### src/rtl/dt_phase_sequencer_if.sv
// dt_phase_sequencer_if: phase-engine handshake and sti/res memory port bundle.
// The sequencer is the master; engines and memories sit on the slave side.
interface dt_phase_sequencer_if #(
    parameter int TO_W = 20
);
    logic            start;
    logic [2:0]      ph_start;
    logic [2:0]      ph_done;
    logic            init_sti_rd;
    logic [9:0]      init_sti_addr;
    logic [2:0]      ph_res_wr;
    logic [2:0]      ph_res_rd;
    logic [41:0]     ph_res_addr;
    logic [23:0]     ph_res_do;
    logic            sti_rd;
    logic [9:0]      sti_addr;
    logic            res_wr;
    logic            res_rd;
    logic [13:0]     res_addr;
    logic [7:0]      res_do;
    logic            busy;
    logic            done;
    logic            err;
    logic [1:0]      err_phase;
    logic [TO_W-1:0] phase_cycles;

    modport master (
        input  start, ph_done, init_sti_rd, init_sti_addr,
               ph_res_wr, ph_res_rd, ph_res_addr, ph_res_do,
        output ph_start, sti_rd, sti_addr, res_wr, res_rd, res_addr, res_do,
               busy, done, err, err_phase, phase_cycles
    );

    modport slave (
        output start, ph_done, init_sti_rd, init_sti_addr,
               ph_res_wr, ph_res_rd, ph_res_addr, ph_res_do,
        input  ph_start, sti_rd, sti_addr, res_wr, res_rd, res_addr, res_do,
               busy, done, err, err_phase, phase_cycles
    );
endinterface

### src/rtl/dt_phase_sequencer.sv
// dt_phase_sequencer: runs the init/forward/backward DT phases in turn with a
// per-phase watchdog, and grants the sti ROM and res RAM ports to the active phase.
module dt_phase_sequencer #(
    parameter int TO_W    = 20,
    parameter int TIMEOUT = 100000
) (
    input  logic                  clk,
    input  logic                  rst,
    dt_phase_sequencer_if.master  bus
);
    typedef enum logic [2:0] {IDLE, RUN0, RUN1, RUN2, DONE, ERR} state_t;

    localparam logic [TO_W-1:0] LIMIT = TO_W'(TIMEOUT - 1);

    state_t          state_q, state_d;
    logic [TO_W-1:0] timer_q, timer_d;
    logic [TO_W-1:0] cycles_q, cycles_d;
    logic [1:0]      err_phase_q, err_phase_d;
    logic [1:0]      k;
    logic            run;
    logic            k_done;

    always_ff @(posedge clk) begin
        if (rst) begin
            state_q     <= IDLE;
            timer_q     <= '0;
            cycles_q    <= '0;
            err_phase_q <= '0;
        end else begin
            state_q     <= state_d;
            timer_q     <= timer_d;
            cycles_q    <= cycles_d;
            err_phase_q <= err_phase_d;
        end
    end

    // Completion is checked before the watchdog so a done on the last allowed cycle wins.
    always_comb begin
        run         = state_q inside {RUN0, RUN1, RUN2};
        k           = state_q == RUN1 ? 2'd1 : state_q == RUN2 ? 2'd2 : 2'd0;
        k_done      = run && bus.ph_done[k];
        state_d     = state_q;
        timer_d     = timer_q;
        cycles_d    = cycles_q;
        err_phase_d = err_phase_q;
        if (run) begin
            if (k_done) begin
                state_d  = state_q == RUN0 ? RUN1 : state_q == RUN1 ? RUN2 : DONE;
                cycles_d = timer_q + 1'b1;
                timer_d  = '0;
            end else if (timer_q == LIMIT) begin
                state_d     = ERR;
                err_phase_d = k;
            end else begin
                timer_d = timer_q + 1'b1;
            end
        end else if (bus.start) begin
            state_d = RUN0;
            timer_d = '0;
        end
    end

    // Timer is zero only in the first cycle of a phase, which marks the start pulse.
    assign bus.ph_start     = (run && timer_q == '0) ? 3'b001 << k : 3'b000;
    assign bus.sti_rd       = state_q == RUN0 && bus.init_sti_rd;
    assign bus.sti_addr     = state_q == RUN0 ? bus.init_sti_addr : '0;
    assign bus.res_wr       = run && bus.ph_res_wr[k];
    assign bus.res_rd       = run && bus.ph_res_rd[k];
    assign bus.res_addr     = run ? bus.ph_res_addr[14*k +: 14] : '0;
    assign bus.res_do       = run ? bus.ph_res_do[8*k +: 8] : '0;
    assign bus.busy         = run;
    assign bus.done         = state_q == DONE;
    assign bus.err          = state_q == ERR;
    assign bus.err_phase    = err_phase_q;
    assign bus.phase_cycles = cycles_q;
endmodule
### src/flat_wrapper.sv
// flat-port wrapper written by rule: the top's interface ports become plain ports
module dt_phase_sequencer_flat 
#(
    parameter int TO_W    = 20,
    parameter int TIMEOUT = 100000
)
  (clk, rst, bus_start, bus_ph_done, bus_init_sti_rd, bus_init_sti_addr, bus_ph_res_wr, bus_ph_res_rd, bus_ph_res_addr, bus_ph_res_do, bus_ph_start, bus_sti_rd, bus_sti_addr, bus_res_wr, bus_res_rd, bus_res_addr, bus_res_do, bus_busy, bus_done, bus_err, bus_err_phase, bus_phase_cycles);
  dt_phase_sequencer_if #(.TO_W(TO_W)) bus_i ();
  input  logic clk;
  input  logic rst;
  input wire logic [$bits(bus_i.start)-1:0] bus_start;
  input wire logic [$bits(bus_i.ph_done)-1:0] bus_ph_done;
  input wire logic [$bits(bus_i.init_sti_rd)-1:0] bus_init_sti_rd;
  input wire logic [$bits(bus_i.init_sti_addr)-1:0] bus_init_sti_addr;
  input wire logic [$bits(bus_i.ph_res_wr)-1:0] bus_ph_res_wr;
  input wire logic [$bits(bus_i.ph_res_rd)-1:0] bus_ph_res_rd;
  input wire logic [$bits(bus_i.ph_res_addr)-1:0] bus_ph_res_addr;
  input wire logic [$bits(bus_i.ph_res_do)-1:0] bus_ph_res_do;
  output wire logic [$bits(bus_i.ph_start)-1:0] bus_ph_start;
  output wire logic [$bits(bus_i.sti_rd)-1:0] bus_sti_rd;
  output wire logic [$bits(bus_i.sti_addr)-1:0] bus_sti_addr;
  output wire logic [$bits(bus_i.res_wr)-1:0] bus_res_wr;
  output wire logic [$bits(bus_i.res_rd)-1:0] bus_res_rd;
  output wire logic [$bits(bus_i.res_addr)-1:0] bus_res_addr;
  output wire logic [$bits(bus_i.res_do)-1:0] bus_res_do;
  output wire logic [$bits(bus_i.busy)-1:0] bus_busy;
  output wire logic [$bits(bus_i.done)-1:0] bus_done;
  output wire logic [$bits(bus_i.err)-1:0] bus_err;
  output wire logic [$bits(bus_i.err_phase)-1:0] bus_err_phase;
  output wire logic [$bits(bus_i.phase_cycles)-1:0] bus_phase_cycles;
  assign bus_i.start = bus_start;
  assign bus_i.ph_done = bus_ph_done;
  assign bus_i.init_sti_rd = bus_init_sti_rd;
  assign bus_i.init_sti_addr = bus_init_sti_addr;
  assign bus_i.ph_res_wr = bus_ph_res_wr;
  assign bus_i.ph_res_rd = bus_ph_res_rd;
  assign bus_i.ph_res_addr = bus_ph_res_addr;
  assign bus_i.ph_res_do = bus_ph_res_do;
  assign bus_ph_start = bus_i.ph_start;
  assign bus_sti_rd = bus_i.sti_rd;
  assign bus_sti_addr = bus_i.sti_addr;
  assign bus_res_wr = bus_i.res_wr;
  assign bus_res_rd = bus_i.res_rd;
  assign bus_res_addr = bus_i.res_addr;
  assign bus_res_do = bus_i.res_do;
  assign bus_busy = bus_i.busy;
  assign bus_done = bus_i.done;
  assign bus_err = bus_i.err;
  assign bus_err_phase = bus_i.err_phase;
  assign bus_phase_cycles = bus_i.phase_cycles;
  dt_phase_sequencer #(.TO_W(TO_W), .TIMEOUT(TIMEOUT)) u_core (.clk(clk), .rst(rst), .bus(bus_i));
endmodule
### config.mk
export PLATFORM = asap7
export DESIGN_NAME = dt_phase_sequencer_flat
export DESIGN_NICKNAME = d
export VERILOG_FILES = /design/src/rtl/dt_phase_sequencer_if.sv /design/src/rtl/dt_phase_sequencer.sv /design/src/flat_wrapper.sv
export SDC_FILE = /design/constraint.sdc
export NUM_CORES = 1
export LEC_CHECK = 0
export BUFFER_PORTS_ARGS = -buffer_cell BUFx3_ASAP7_75t_R
export CORE_AREA = 1.5 1.5 11.9 12.1
export CORNER = TC
export DETAILED_ROUTE_END_ITERATION = 10
export DIE_AREA = 0 0 13.4 13.6
export PLACE_DENSITY = 0.78
export SYNTH_ARGS = -nofsm -noshare
export SYNTH_HDL_FRONTEND = slang
export SYNTH_SLANG_ARGS = --single-unit
### constraint.sdc
# times in ps, capacitances in fF
create_clock -name clk -period 338 [get_ports clk]
set_clock_uncertainty 5 [all_clocks]
set_input_delay 16.9 -clock clk [delete_from_list [all_inputs] [get_ports clk]]
set_output_delay 16.9 -clock clk [all_outputs]
set_load 10 [all_outputs]
==> impl_metrics.tcl <==
set metrics [dict create \
    clock_sinks 45 \
    pin_count 152 \
    p_comb_frac 0.681 \
    synth_seq_cells 45 \
    synth_comb_area_leader "simple AND/OR/NAND/NOR gates" \
    hold_class "in -> reg" \
    r2r_cells 6 \
    period_minus_slack_ps 331 \
    synth_cell_types 28 \
    path_delay_family "simple AND/OR/NAND/NOR gates" \
    synthXorXnorAreaFrac 0.0336 \
    clk_pin_slew_ps 46 \
    grt_pass1_wl_mm 2.21 \
    max_stage_delay_ps 68 \
    track_usage 0.0934 \
    tns_ps 0 \
    overflow 0 \
    ant_nets 0 \
    grt_pass1_vias 4235 \
    synth_compound_area_frac 0.287 \
    synth_area_um2 48.2 \
    die_w_um 13.4 \
    avgSynthCellArea_um2 0.113 \
    clockRootBuffer "BUFx2" \
    max_clock_freq_mhz 3020 \
    final_hold_viol_count 0 \
    status "complete, no violations" \
    critPathRequiredTime_ps 316 \
    cellPowerDensity_nw_per_um2 12900 \
    critPathMaxFanout 3 \
    num_vias 4737 \
    synthSimpleGateAreaFrac 0.317 \
    fin_nets 679 \
    grt_max_degree 37 \
    crit_path_frequent_cell "AND4x1" \
    path_cells "AND4x1 > AND4x2 > AND5x2 > AND4x1 > BUFx6f" \
    place_ws_ps 10.9 \
    rsz0062_at_grt "false" \
    synth_fa_ha_area_frac 0 \
    critPathCaptureType "output pin" \
    irDropWorstVdd_uv 6630 \
    drv_cap 0 \
    core_um2 106 \
    clk_path_buf_depth 2 \
    dp_hpwl_mm 1.16 \
    numCtsBuffers 5 \
    netlist_instances 428 \
    cts_tree "built" \
    worst_setup_path_start_kind "flop" \
    p_clk_frac 0.103 \
    worst_pin_slew_ps 157 \
    clk_latency_ps 58 \
    routed_wl_mm 1.49 \
    antenna_cells 0 \
    path_buf_inv 1 \
    routedWlPerCell_um 2.23 \
    synth_nets 517 \
    p_seq_frac 0.215 \
    p_total_w 0.000851 \
    slew_violations 0 \
    post-route-period-util 0.979 \
    drc_errors 0 \
    viasPerCell 7.10 \
    drive_gt1_frac 0.514 \
    drt_iter0_drc 89 \
    start_util 0.453 \
    ys_warn_count 1 \
    crit_cells 5 \
    syn_to_final_growth_pct 36.6 \
    drt_first_pass_iters 3 \
    yosysSeqAreaShare 0.272 \
    worstPathArrival_ps 309 \
    htree_num_levels 2 \
    die_h_um 13.6 \
    slowest_stage "DFFHQNx1" \
    min_path_cells 5 \
    die_area_um2 182 \
    setup_slack_ps 7.12 \
    place_congestion 0.578 \
    critPathKind "reg -> out" \
    port_buffers 151 \
    p_int_w 0.000437 \
    slew_headroom 0.509 \
    sw_frac_of_total 0.487 \
    setup-violations-final 0 \
    switching_power_w 0.000415 \
    p_leak_nw 70.0 \
    rows 38 \
]
layout by cell type (no fill, tap or decap), types with 2 or more instances in the layout:
master      n
OR5x1       2
DFFHQNx2    2
NOR2x1     19
AO32x1     10
INVx1      37
OR2x2       5
OA21x2     13
NAND2x1    18
DFFHQNx1   43
XNOR2x2     7
AO22x1     26
BUFx3     182
AOI21x1    11
AND2x2     64
BUFx6f      3
OA211x2     9
AO21x1     54
OAI21x1     5
OR3x1      15
OR4x2       2
AND4x1      6
OR4x1       7
AND3x1     31
BUFx2       8
XOR2x2      2
metal layers:
layer  wire (um)  up-vias  GRT usage
M6             0        0          0
M1             -     1808          -
M3           690      376      0.186
M5            43        0     0.0168
M2           573     2484      0.220
M4           180       69     0.0287
M7             0        -          0
registers in the layout (all words and copies together), names as in the netlist:
register                 cells
u_core.bus.err_phase         2
u_core.timer_q              20
u_core.bus.phase_cycles     20
u_core.state_q               3
what timing repair did:
| action | CTS | global route |
|---|---|---|
| endpoints found under the hold margin | 6 | 0 |
| resized for setup | 6 | 9 |
| endpoints found under the setup margin | 38 | 28 |
| setup buffers | 7 | 2 |
| hold buffers | 3 | 0 |
| pin swaps | 0 | 1 |
worst register-to-register path, delay by kind of cell, from the launching register on:
family          cells  stage delay, ps
xor+xnor            1              38
flops               1              63
simple gates        4             189
compound gates      1              31
cell usage after synthesis:
| master | count | area share |
|---|---|---|
| AO32x1 | 10 | 0.024 |
| AND2x2 | 64 | 0.12 |
| XOR2x2 | 2 | 0.0067 |
| XNOR2x2 | 7 | 0.023 |
| OR2x2 | 5 | 0.0091 |
| OAI21x1 | 5 | 0.012 |
| INVx1 | 38 | 0.035 |
| DFFHQNx1 | 45 | 0.27 |
| XNOR2x1 | 1 | 0.0036 |
| AO22x1 | 26 | 0.071 |
| OR5x1 | 2 | 0.0048 |
| AOI21x1 | 11 | 0.027 |
| NOR2x1 | 19 | 0.035 |
| OA21x2 | 13 | 0.028 |
| OAI22x1 | 1 | 0.0030 |
| NAND2x1 | 18 | 0.033 |
| OA211x2 | 9 | 0.022 |
| OR4x2 | 1 | 0.0024 |
| AND3x1 | 31 | 0.056 |
| AO221x1 | 1 | 0.0030 |
| AO21x1 | 54 | 0.098 |
| AND4x1 | 7 | 0.015 |
| BUFx6f | 2 | 0.0061 |
| OR3x1 | 15 | 0.027 |
| OR4x1 | 8 | 0.017 |
| AND5x1 | 1 | 0.0024 |
| BUFx2 | 31 | 0.047 |
| BUFx3 | 1 | 0.0018 |
logic make-up after synthesis:
kind of cell    Yosys count
simple gates            171
buf+inv                  72
flops                    45
compound gates          130
xor+xnor                 10
per-stage QoR:
stage | cell area [um2] | instances | hold slack [ps] | utilization
6_report | 65.8 | 667 | 13.3 | 0.619
3_3_place_gp | 63.2 | 647 | 61.6 | 0.594
4_1_cts | 65.1 | 665 | 12.8 | 0.612
2_1_floorplan | 48.2 | 428 | 27.3 | -
5_1_grt | 65.8 | 667 | 12.8 | 0.619
3_5_place_dp | 63.2 | 647 | 62.1 | 0.594
worst paths after layout:
check	startpoint	endpoint	slack [ps]
worst min-delay path	bus_ph_done[1]	u_core.state_q[1]$_SDFFE_PP0P_	13
worst max-delay path	u_core.timer_q[14]$_SDFFE_PP0P_	bus_ph_start[2]	7
worst max register to register	u_core.timer_q[4]$_SDFFE_PP0P_	u_core.timer_q[13]$_SDFFE_PP0P_	15
worst min register to register	u_core.bus.phase_cycles[10]$_SDFFE_PP0P_	u_core.bus.phase_cycles[10]$_SDFFE_PP0P_	61
power groups by stage:
stage | clock, W | combinational (W) | sequential [W]
final | 0.0000881 | 0.000580 | 0.000183
after global routing | 0.0000922 | 0.000596 | 0.000184
after CTS | 0.0000878 | 0.000572 | 0.000183
after detailed placement | 0 | 0.000567 | 0.000191
after global placement | 0 | 0.000563 | 0.000191
after floorplan | 0 | 0.000446 | 0.000189
final cells by class:
class | count | area [um2]
clock inverter | 2 | 0.394
inverter | 38 | 1.68
fill | 579 | 40.6
clock buffer | 6 | 0.569
sequential | 45 | 13.2
tap | 76 | 2.22
timing repair buffer | 189 | 16.8
multi-input combinational | 311 | 31.0
Power figures use the tool's default switching activity.
